===== src/rtl/ahb_pkg.sv =====
// Shared AHB-Lite definitions for the DES bus fabric: transfer types,
// response encodings and the default-slave state encoding.
package ahb_pkg;

  typedef enum logic [1:0] {
    HTRANS_IDLE   = 2'b00,
    HTRANS_BUSY   = 2'b01,
    HTRANS_NONSEQ = 2'b10,
    HTRANS_SEQ    = 2'b11
  } htrans_t;

  localparam logic HRESP_OKAY  = 1'b0;
  localparam logic HRESP_ERROR = 1'b1;

  typedef enum logic [1:0] {
    DSLV_IDLE = 2'b00,
    DSLV_WAIT = 2'b01,
    DSLV_ERR1 = 2'b10,
    DSLV_ERR2 = 2'b11
  } dslv_state_t;

endpackage


===== src/rtl/ahb_err_logger.sv =====
// Debug log for the default slave: remembers the address and direction of
// the most recent errored transfer and keeps a saturating count of them.
// Only instantiated when DEFAULT_SLAVE_ERROR_LOG_EN is defined.
module ahb_err_logger #(
  parameter int ADDR_WIDTH = 32,
  parameter int CNT_WIDTH  = 16
) (
  input  logic                  clk,
  input  logic                  rst,
  input  logic                  log_en,
  input  logic                  clear,
  input  logic [ADDR_WIDTH-1:0] addr_in,
  input  logic                  write_in,
  output logic [CNT_WIDTH-1:0]  count,
  output logic [ADDR_WIDTH-1:0] addr,
  output logic                  write
);

  localparam logic [CNT_WIDTH-1:0] CNT_MAX = {CNT_WIDTH{1'b1}};

  // Capture a new fault, or wipe the log; a clear on the same edge as a new
  // fault wipes the old history first so the new fault counts as the first.
  always_ff @(posedge clk or posedge rst) begin
    if (rst) begin
      count <= '0;
      addr  <= '0;
      write <= 1'b0;
    end else if (log_en) begin
      addr  <= addr_in;
      write <= write_in;
      if (clear) begin
        count <= CNT_WIDTH'(1);
      end else if (count != CNT_MAX) begin
        count <= count + CNT_WIDTH'(1);
      end
    end else if (clear) begin
      count <= '0;
      addr  <= '0;
      write <= 1'b0;
    end
  end

endmodule


===== src/rtl/ahb_default_slave_p.sv =====
// AHB-Lite default slave: answers every NONSEQ/SEQ transfer to an unmapped
// address with optional wait states followed by the two-cycle ERROR
// response, and answers IDLE/BUSY with a zero-wait OKAY.
// Optional fault log enabled by defining DEFAULT_SLAVE_ERROR_LOG_EN.
module ahb_default_slave_p
  import ahb_pkg::*;
#(
  parameter int DATA_WIDTH  = 64,
  parameter int ADDR_WIDTH  = 32,
  parameter int WAIT_STATES = 0,
  parameter int CNT_WIDTH   = 16
) (
  input  logic                  HCLK,
  input  logic                  HRESET,
  input  logic                  HSEL,
  input  logic                  HREADY,
  input  logic [1:0]            HTRANS,
  input  logic                  HWRITE,
  input  logic [ADDR_WIDTH-1:0] HADDR,
  input  logic [2:0]            HSIZE,
  input  logic [2:0]            HBURST,
  input  logic [3:0]            HPROT,
  input  logic                  HMASTLOCK,
  input  logic [DATA_WIDTH-1:0] HWDATA,
  output logic                  HREADYOUT,
  output logic                  HRESP,
  output logic [DATA_WIDTH-1:0] HRDATA
`ifdef DEFAULT_SLAVE_ERROR_LOG_EN
  ,
  input  logic                  err_clear,
  output logic [CNT_WIDTH-1:0]  err_count,
  output logic [ADDR_WIDTH-1:0] err_addr,
  output logic                  err_write
`endif
);

  localparam logic [3:0] WAIT_LOAD = (WAIT_STATES > 0) ? 4'(WAIT_STATES - 1) : 4'd0;

  dslv_state_t state;
  dslv_state_t state_nxt;
  logic [3:0]  wait_cnt;
  logic [3:0]  wait_cnt_nxt;
  htrans_t     trans;
  logic        accept;
  logic        start_err;

  assign trans  = htrans_t'(HTRANS);
  assign accept = HSEL && HREADY && ((trans == HTRANS_NONSEQ) || (trans == HTRANS_SEQ));

  // State and wait-counter registers; reset aborts any response in flight.
  always_ff @(posedge HCLK or posedge HRESET) begin
    if (HRESET) begin
      state    <= DSLV_IDLE;
      wait_cnt <= 4'd0;
    end else begin
      state    <= state_nxt;
      wait_cnt <= wait_cnt_nxt;
    end
  end

  // Next-state logic: a new transfer is only taken where HREADYOUT is high
  // (IDLE or the final ERROR cycle), so a master that keeps issuing transfers
  // during ERR2 gets back-to-back errors with no OKAY cycle between them.
  always_comb begin
    state_nxt    = state;
    wait_cnt_nxt = wait_cnt;
    start_err    = 1'b0;
    case (state)
      DSLV_IDLE, DSLV_ERR2: begin
        if (accept) begin
          start_err = 1'b1;
          if (WAIT_STATES > 0) begin
            state_nxt    = DSLV_WAIT;
            wait_cnt_nxt = WAIT_LOAD;
          end else begin
            state_nxt = DSLV_ERR1;
          end
        end else begin
          state_nxt = DSLV_IDLE;
        end
      end
      DSLV_WAIT: begin
        if (wait_cnt == 4'd0) begin
          state_nxt = DSLV_ERR1;
        end else begin
          wait_cnt_nxt = wait_cnt - 4'd1;
        end
      end
      DSLV_ERR1: begin
        state_nxt = DSLV_ERR2;
      end
      default: begin
        state_nxt = DSLV_IDLE;
      end
    endcase
  end

  assign HREADYOUT = !((state == DSLV_WAIT) || (state == DSLV_ERR1));
  assign HRESP     = ((state == DSLV_ERR1) || (state == DSLV_ERR2)) ? HRESP_ERROR : HRESP_OKAY;
  assign HRDATA    = '0;

`ifdef DEFAULT_SLAVE_ERROR_LOG_EN
  logic unused_inputs;
  assign unused_inputs = ^{HSIZE, HBURST, HPROT, HMASTLOCK, HWDATA};

  ahb_err_logger #(
    .ADDR_WIDTH (ADDR_WIDTH),
    .CNT_WIDTH  (CNT_WIDTH)
  ) u_logger (
    .clk      (HCLK),
    .rst      (HRESET),
    .log_en   (start_err),
    .clear    (err_clear),
    .addr_in  (HADDR),
    .write_in (HWRITE),
    .count    (err_count),
    .addr     (err_addr),
    .write    (err_write)
  );
`else
  logic unused_inputs;
  assign unused_inputs = ^{HSIZE, HBURST, HPROT, HMASTLOCK, HWDATA, HADDR, HWRITE, start_err};
`endif

endmodule


===== config.mk =====
export PLATFORM = ihp-sg13g2
export DESIGN_NAME = ahb_default_slave_p
export DESIGN_NICKNAME = d
export VERILOG_FILES = /design/src/rtl/ahb_pkg.sv /design/src/rtl/ahb_err_logger.sv /design/src/rtl/ahb_default_slave_p.sv
export SDC_FILE = /design/constraint.sdc
export NUM_CORES = 1
export LEC_CHECK = 0
export BUFFER_PORTS_ARGS = -buffer_cell sg13g2_buf_2
export CAP_MARGIN = 10
export CORE_UTILIZATION = 24
export DETAILED_ROUTE_END_ITERATION = 6
export MAX_ROUTING_LAYER = Metal4
export PLACE_DENSITY = 0.88
export SLEW_MARGIN = 20
export SYNTH_ARGS = -nofsm -noshare
export SYNTH_HDL_FRONTEND = slang
export SYNTH_SLANG_ARGS = --single-unit

===== constraint.sdc =====
create_clock -name HCLK -period 1.2 [get_ports HCLK]
set_input_delay 0.06 -clock HCLK [delete_from_list [all_inputs] [get_ports HCLK]]
set_output_delay 0.06 -clock HCLK [all_outputs]
set_load 0.005 [all_outputs]

After elaboration in Yosys (flattened, before gate mapping)

Cells that the tools add are included.

Add/sub/neg operators: 1
Eq/ne operators: 6
Muxes and demuxes: 4
Bitwise gates (word level): 1
Reductions and logical operators: 10

Operators with widths:

| kind                                                | number |
|---|---|
| equality test 2 bit, second input constant          | 4 |
| case mux 2 bit (3 select lines)                     | 1 |
| zero test 4 bit                                     | 1 |
| 2-to-1 mux 2 bit                                    | 2 |
| subtractor 4 x 1 -> 4 bit, second input constant    | 1 |
| logical OR 1 bit                                    | 3 |
| equality test 2 x 1 -> 1 bit, second input constant | 1 |
| logical AND 1 bit                                   | 2 |
| zero test 2 bit                                     | 1 |
| != test 2 bit, second input constant                | 1 |
| AND reduction 2 bit                                 | 1 |
| OR reduction 2 bit                                  | 1 |
| zero test 1 bit                                     | 1 |
| 2-to-1 mux 1 bit                                    | 1 |
| NOT 1 bit                                           | 1 |

Flip-flop bits (word level): 6
Input bits: 114
Output and inout port bits: 66
Logic and storage cells: 24

Logic depth before layout (Yosys ltp)

Gate-level depths: netlist (run 1).

Depth in word-level cells: 5
Mapped depth: 3
Mapped depth without buffers: 3

Least setup slack after synthesis (run 1)

OpenSTA, ideal clock, no wires.

Kind: register -> register
Start: register state[1]
End: register wait_cnt[2]
Library setup time: 0.122 ns
Arrival time: 0.613 ns
Slack: 0.465 ns
Cell stages (with the launch flop): 4
Path buffers: 0
Period minus slack after synthesis: 0.735 ns
Cells stage by stage: dfrbpq_1 nand2b_2 nor3_2 mux2_1

Word-level cells in the longest chain between the ends: 2

RTL lines:

| element                       | RTL line                  | RTL |
|---|---|---|
| start: declaration            | ahb_default_slave_p.sv:39 | `dslv_state_t state;` |
| start signal: assignment      | ahb_default_slave_p.sv:56 | `state <= state_nxt;` |
| equality test 2 x 1 -> 1 bit  | ahb_default_slave_p.sv:68 | `case (state)` |
| AND reduction 2 bit (no line) | n/a                       |  |
| end signal: assignment        | ahb_default_slave_p.sv:57 | `wait_cnt <= wait_cnt_nxt;` |
| end: declaration              | ahb_default_slave_p.sv:41 | `logic [3:0] wait_cnt;` |

Every way passes these cells.
A chain may end at the register's enable or synchronous reset.

Final worst setup path (run 1)

Ends and elaborated chain as after synthesis.

==> results of run 1 <==
-- critical path: stages (launching register included) --
cell	delay, ns
dfrbpq_1	0.20
nand2b_2	0.17
nor3_2	0.11
mux2_1	0.18
-- path summary, 6_finish.rpt --
path | from | end | slack [ns]
max in group asynchronous | HRESET | wait_cnt[1]$_DFFE_PP0P_ | 0.93
worst min register to register | wait_cnt[3]$_DFFE_PP0P_ | wait_cnt[3]$_DFFE_PP0P_ | 0.30
worst max-delay path | state[1]$_DFFE_PP0P_ | wait_cnt[2]$_DFFE_PP0P_ | 0.41
min in group asynchronous | HRESET | wait_cnt[0]$_DFFE_PP0P_ | 0.25
worst min-delay path | HTRANS[1] | state[1]$_DFFE_PP0P_ | 0.12
worst max register to register | state[1]$_DFFE_PP0P_ | wait_cnt[2]$_DFFE_PP0P_ | 0.41
-- layout make-up --
type / instances / share of cell area (%)
Tie cell: 64 / 43.4
Sequential cell: 6 / 27.5
Multi-Input combinational cell: 21 / 20.0
Timing Repair Buffer: 6 / 5.08
Clock buffer: 3 / 2.54
Inverter: 3 / 1.53
-- routing by layer --
layer	part of all wire, %	GRT usage (%)
Metal2	57	7.06
Metal3	43	4.35
Metal4	0	0
Metal5	0	-
-- cell families (layout without fill, tap and decap cells) --
kind of cell    count (synthesis)  count (layout)  share of synthesized area (%)
mux                             1               1                           1.82
flops                           6               6                           29.5
other cells                     1              64                          0.729
buf+inv                        67              12                           48.3
xor+xnor                        1               1                           1.46
compound gates                  4               4                           3.82
simple gates                   15              15                           14.4
-- state kept, by name (all words and copies together) (netlist names) --
name	flops
state	2
wait_cnt	4
-- through the flow --
stage               utilization [%]  hold slack (ns)
detailed placement             27.0            0.271
global route                   27.7            0.147
floorplan                         -            0.188
finish                         27.7            0.123
global placement               27.0            0.267
CTS                            27.7            0.121
-- cells in the final DEF, fill, tap and decap left out, types with 2 or more instances in the layout --
cell type  count
and2_1         2
tielo         64
nor4_1         2
nand2b_1       2
o21ai_1        2
inv_1          3
buf_2          9
nor2_1         5
dfrbpq_1       6
-- power breakdown --
part	switching (mW)	internal (mW)
Clock	0.0408	0.0490
Combinational	0.0839	0.0761
Sequential	0.0189	0.314
Total	0.144	0.439
==> impl_metrics.toml, run 1 <==
[cts]
cts_tree = "done"
htree_levels = 1
cts_resized = 0
post-cts-setup-buffers = 0
cts.path.max_buffers = 2
clk_pin_slew_ns = 0.04
cts_hold_buf = 0
clock_latency_ns = 0.14
cts_sinks = 6
cts_made_buffers = 3
cts_root_buffer = "buf_2"

[routing]
dr_wl_metal4_um = 0
routed_wl_um = 2180
ant_nets = 0
routed-wl-metal3_um = 928
post_drt_via_cell_ratio = 2.96
dr_total_vias = 305
wl_metal2_um = 1250
drc_errors = 0
wl_per_cell_um = 21.2
dr.pass1.iters = 3
drtIter0Drc = 8

[timing]
finalClockSkew_ns = 0.00434
post-route-min-period_ns = 0.787
fin_crit_sh_pct = 65.6
finalHoldViolCount = 0
worst_slack_ns = 0.413
setup_violations = 0
final_max_slew_viol_count = 0
rsz0062_at_grt = "no"
max_freq_mhz = 1270
relSlewSlack_pct = 88.1
drv_fanout = 0
worst_pin_slew_ns = 0.298
finalSetupTns_ns = 0

[die]
taps = 0
fp.dieArea_mm2 = 0.00989
placementRows = 16
die_w_um = 99.4
start_util_pct = 25.8
die_h_um = 99.4
ios = 180
core_mm2 = 0.00386

[global_routing]
grt_usage_pct = 3.86
grt_pass1_wl_um = 2870
grt-ovfl-total = 0
antenna_found_initial = 0
grt_max_degree = 8
grt_pass1_vias = 353

[synthesis]
syn-cell-area_um2 = 996
synthTopCellsByArea = "buf_1 47%, dfrbpq_1 30%, nor2_1 3.6%"
ys_seq_area_share_pct = 29.5
synth_top_area_share_pct = 46.6
yosysTopAreaCell = "buf_1"
synth_cells = 95
ys_ff_latch = 6
synthMostInstantiatedCell = "buf_1"
ys_types = 17
synth_top_flop_cell = "dfrbpq_1"
synth_common_cells = "64 x buf_1, 6 x dfrbpq_1, 5 x nor2_1"
ys_warn_count = 1
syn_avg_cell_area_um2 = 10.5

[layout]
multi_input_area_um2 = 214
drive_above_1_share_pct = 11.7
antennaDiodeCount = 0
regArea_um2 = 294
synthToLayoutAreaGrowth_pct = 7.47
fin_nets = 219
final_area_mm2 = 0.00107
fillers = 282
final_cells = 103

[pwr]
ir_drop_mv = 1.29
total_power_mw = 0.583
p_leak_nw = 173
power_density_mw_per_mm2 = 545

[critical_path]
cp-end-kind = "flop"
startpoint_type = "flop"
cp.required_ns = 1.22
rr_worst_depth = 3
arrival_ns = 0.81
path_max_fanout = 7
crit_type = "flop to flop"

[run]
cap_violations = 0

[place]
io_buffer_count = 6
place_area_mm2 = 0.00104
pre_cts_ws_ns = 0.426
gp_congestion = 0.698
dp_hpwl_um = 2000
placedCellCount = 100

[min_path]
min_path_type = "input pin to flop"
min_path_cells = 3

[status]
outcome = "completed"
No activity file was read; power rests on OpenSTA's default activity.
==> run 2, diff against run 1 <==
CORE_UTILIZATION = 22   (was 24)
PLACE_DENSITY = 0.81   (was 0.88)
clock period = 0.8 ns   (was 1.2 ns; I/O delays follow)
==> run 2 against run 1 <==
Net effect: hold slack worse by 0.022 ns; sequential share of layout area down 1.0 points; clock-buffer cell count unchanged; wire length up 1.9%; die area up 5.8%; global-route usage about the same; critical path type unchanged; largest power group unchanged.
==> impl_metrics.toml, run 2 (synthesized netlist as in run 1, its figures left out) <==
[status]
outcome = "completed"

[layout]
antennaDiodeCount = 0
largest_reg_flops = 4
final_area_mm2 = 0.00112
fin_nets = 225
drive_above_1_share_pct = 12.8
final_util_pct = 26.1
layout_commonest_cell = "tielo"
fillers = 306
regMostFlops = "wait_cnt"
final_cell_mix = "64 x tielo, 10 x buf_2, 5 x nor2_1, 5 x buf_1, 5 x dfrbpq_1"
synthToLayoutAreaGrowth_pct = 12.2
reg.largest.list = "wait_cnt x4, state x2"

[critical_path]
crit_type = "flop to flop"
cp-end-kind = "flop"
cp.required_ns = 0.83
ff2ff_setup_slack_ns = 0.07
startpoint_type = "flop"
arrival_ns = 0.76
path_max_fanout = 3

[routing]
dr_total_vias = 343
post_drt_via_cell_ratio = 3.15
routed_wl_um = 2220
ant_nets = 0
wl_per_cell_um = 20.4
drtIter0Drc = 4
drc_errors = 0
dr.pass1.iters = 2

[timing]
post-route-min-period_ns = 0.730
fin_crit_sh_pct = 91.3
worst_slack_ns = 0.0697
finalSetupTns_ns = 0
final_max_slew_viol_count = 0
drv_fanout = 0
relSlewSlack_pct = 92.3
finalHoldViolCount = 0
max_freq_mhz = 1370
worst_pin_slew_ns = 0.192
hold_ws_ns = 0.101
setup_violations = 0
finalClockSkew_ns = 0.00124
rsz0062_at_grt = "no"

[die]
placementRows = 17
ios = 180
die_h_um = 102
die_w_um = 102
taps = 0
core_mm2 = 0.00429
fp.dieArea_mm2 = 0.0105
start_util_pct = 23.2

[global_routing]
grt_pass1_vias = 393
grt-ovfl-total = 0
grt_max_degree = 7
grt_usage_pct = 3.83
antenna_found_initial = 0
grt_pass1_wl_um = 2940

[min_path]
min_path_type = "input pin to flop"

[cts]
cts_hold_buf = 0
clock_latency_ns = 0.14
cts.path.max_buffers = 2
cts_tree = "done"
cts_sinks = 6
cts_root_buffer = "buf_2"
cts_made_buffers = 3
htree_levels = 1
clk_pin_slew_ns = 0.04

[place]
io_buffer_count = 6
place_area_mm2 = 0.00108
pre_cts_ws_ns = 0.0873
dp_hpwl_um = 2040
gp_congestion = 0.715

[run]
cap_violations = 0

[pwr]
power_density_mw_per_mm2 = 819
ir_drop_mv = 2.43
p_leak_nw = 199
[run 2: cell types whose count changed in the layout (fill, tap and decap cells not counted), sizes merged]
cell and delta:
buf +6
[run 2: what timing repair did]
action                                  CTS  global route
gates resized for setup                   0             2
setup buffers                             0             1
endpoints found under the hold margin     0             0
endpoints found under the setup margin    0             2
[run 2: metal layers]
layer	wire length, µm	GRT usage (%)	vias to the layer above
Metal5	0	-	-
Metal4	0	0	0
Metal3	1020	4.45	0
Metal2	1200	6.80	145
Metal1	-	-	198
[run 2: cell type report]
cell class,instances,area [µm²],area share (%)
multi-input combinational,21,214,19.2
clock buffer,3,27.2,2.44
sequential,6,296,26.5
tie,64,464,41.6
inverter,3,16.3,1.46
timing repair buffer,12,99.8,8.93
[run 2: path summary, 6_finish.rpt]
| path | start | endpoint | cells past startpoint |
|---|---|---|---|
| min in group asynchronous | HRESET | state[0]$_DFFE_PP0P_ | 2 |
| setup reg to reg | state[1]$_DFFE_PP0P_ | wait_cnt[1]$_DFFE_PP0P_ | 4 |
| setup / recovery | state[1]$_DFFE_PP0P_ | wait_cnt[1]$_DFFE_PP0P_ | 4 |
| hold reg to reg | wait_cnt[3]$_DFFE_PP0P_ | wait_cnt[3]$_DFFE_PP0P_ | 2 |
| max in group asynchronous | HRESET | wait_cnt[3]$_DFFE_PP0P_ | 2 |
| hold / removal | HTRANS[1] | state[1]$_DFFE_PP0P_ | 3 |
[run 2: through the flow]
step                      total power [mW]  instances
after global placement               0.750        105
after detailed placement             0.752        105
after global routing                 0.969        109
after CTS                            0.885        108
final                                0.915        109
after floorplan                      0.721        158
[run 2: worst max-delay path, stage by stage (launching register included)]
cell      delay (ns)
dfrbpq_1        0.17
nand2b_2        0.13
buf_1           0.09
nor4_1          0.13
nand2b_1        0.10
[run 2: power by group]
group / switching, mW / internal, mW
clock network: 0.0629 / 0.0735
registers: 0.0207 / 0.476
logic: 0.147 / 0.135
==> run 3, diff against run 2 <==
CORE_MARGIN = 20   (was unset)
CORE_UTILIZATION = 24   (was 22)
PLACE_DENSITY = 0.87   (was 0.81)
clock period = 0.9 ns   (was 0.8 ns; I/O delays follow)
==> run 3 against run 2 <==
Net effect: clock skew grew 0.0016 ns; design area is 4.2% lower; clock power down 10%; critical endpoint is now wait_cnt[2]$_DFFE_PP0P_; die area up 4.2%; sequential power down 9.9%; critical path type unchanged.
==> impl_metrics.toml, run 3 (synthesized netlist as in run 1, its figures left out) <==
[status]
outcome = "completed"

[routing]
wl_per_cell_um = 23.2
routed_wl_um = 2390
ant_nets = 0
dr_total_vias = 328
dr.pass1.iters = 4
drtIter0Drc = 10
post_drt_via_cell_ratio = 3.18
drc_errors = 0

[global_routing]
grt_pass1_wl_um = 3230
grt_pass1_vias = 361
metal4_usage_pct = 0
grt_max_degree = 7
antenna_found_initial = 0
busiest_layer = "Metal2"
grtUsagemetal2_pct = 7.70
metal3_usage_pct = 4.79
grt-ovfl-total = 0
grt_usage_pct = 4.23

[timing]
rsz0062_at_grt = "no"
worst_pin_slew_ns = 0.282
hold_ws_ns = 0.105
finalHoldViolCount = 0
post-route-min-period_ns = 0.797
drv_fanout = 0
final_max_slew_viol_count = 0
relSlewSlack_pct = 88.8
finalClockSkew_ns = 0.00282
worst_slack_ns = 0.103
setup_violations = 0
fin_crit_sh_pct = 88.6
finalSetupTns_ns = 0
max_freq_mhz = 1250

[layout]
synthToLayoutAreaGrowth_pct = 7.47
final_area_mm2 = 0.00107
final_cell_mix = "64 x tielo, 9 x buf_2, 6 x dfrbpq_1"
layout_commonest_cell = "tielo"
reg.largest.list = "wait_cnt x4, state x2"
antennaDiodeCount = 0
final_cells = 103
final_util_pct = 27.7
fin_nets = 219
regMostFlops = "wait_cnt"
drive_above_1_share_pct = 11.7
largest_reg_flops = 4

[pwr]
switching_power_mw = 0.202
clkPwrFrac_pct = 15.6
total_power_mw = 0.787
ir_drop_mv = 1.08
p_comb_share_pct = 27.7
switching_share_pct = 25.6
p_int_mw = 0.586
power_density_mw_per_mm2 = 736
p_seq_share_pct = 56.7
p_leak_nw = 173

[cts]
htree_levels = 1
clk_pin_slew_ns = 0.04
cts_tree = "done"
clock_latency_ns = 0.14
cts_resized = 0
cts_root_buffer = "buf_2"
cts_sinks = 6
cts.path.max_buffers = 2
cts_made_buffers = 3

[critical_path]
crit_type = "flop to flop"
ff2ff_setup_slack_ns = 0.10
arrival_ns = 0.82
startpoint_type = "flop"
path_max_fanout = 7
cp.required_ns = 0.93
cp-end-kind = "flop"

[die]
taps = 0
placementRows = 16
fp.dieArea_mm2 = 0.0109
die_h_um = 104
core_mm2 = 0.00386
start_util_pct = 25.8
ios = 180
die_w_um = 104

[place]
gp_congestion = 0.740
dp_hpwl_um = 2220
io_buffer_count = 6
placedCellCount = 101
place_area_mm2 = 0.00105
pre_cts_ws_ns = 0.161

[run]
cap_violations = 0

[min_path]
min_path_type = "input pin to flop"
-- run 3: changes by cell type in the layout (fill, tap and decap cells not counted) --
cell / delta
dfrbpq_2: -1
buf_1: -5
buf_2: -1
dfrbpq_1: +1
-- run 3: layout make-up --
type | instances | area [µm²]
fill | 278 | 2790
tie | 64 | 464
sequential | 6 | 294
multi-input combinational | 21 | 214
timing repair buffer | 6 | 54.4
clock buffer | 3 | 27.2
inverter | 3 | 16.3
-- run 3: power by group through the flow --
stage / sequential (mW) / combinational [mW] / clock [mW]
finish: 0.447 / 0.218 / 0.123
detailed placement: 0.449 / 0.211 / 0
global route: 0.450 / 0.252 / 0.140
CTS: 0.446 / 0.212 / 0.126
floorplan: 0.445 / 0.196 / 0
global placement: 0.449 / 0.208 / 0
-- run 3: worst max-delay path: stages, from the launching register on --
cell	delay, ns
dfrbpq_1	0.20
nand2b_2	0.18
nor3_2	0.12
mux2_1	0.18
-- run 3: what timing repair did --
item	CTS	global route
setup buffers	0	0
setup endpoints to repair	0	1
hold buffers	0	0
-- run 3: final timing paths --
path	from	to	cells after the start
worst max register to register	state[1]$_DFFE_PP0P_	wait_cnt[2]$_DFFE_PP0P_	3
worst max-delay path	state[1]$_DFFE_PP0P_	wait_cnt[2]$_DFFE_PP0P_	3
min in group asynchronous	HRESET	wait_cnt[0]$_DFFE_PP0P_	2
worst min register to register	wait_cnt[3]$_DFFE_PP0P_	wait_cnt[3]$_DFFE_PP0P_	2
worst min-delay path	HTRANS[1]	state[1]$_DFFE_PP0P_	3
max in group asynchronous	HRESET	wait_cnt[3]$_DFFE_PP0P_	2
-- run 3: routing by layer --
| metal | vias to the layer above | wire, µm |
|---|---|---|
| Metal1 | 187 | - |
| Metal3 | 4 | 1060 |
| Metal5 | - | 0 |
| Metal4 | 0 | 21 |
| Metal2 | 137 | 1310 |
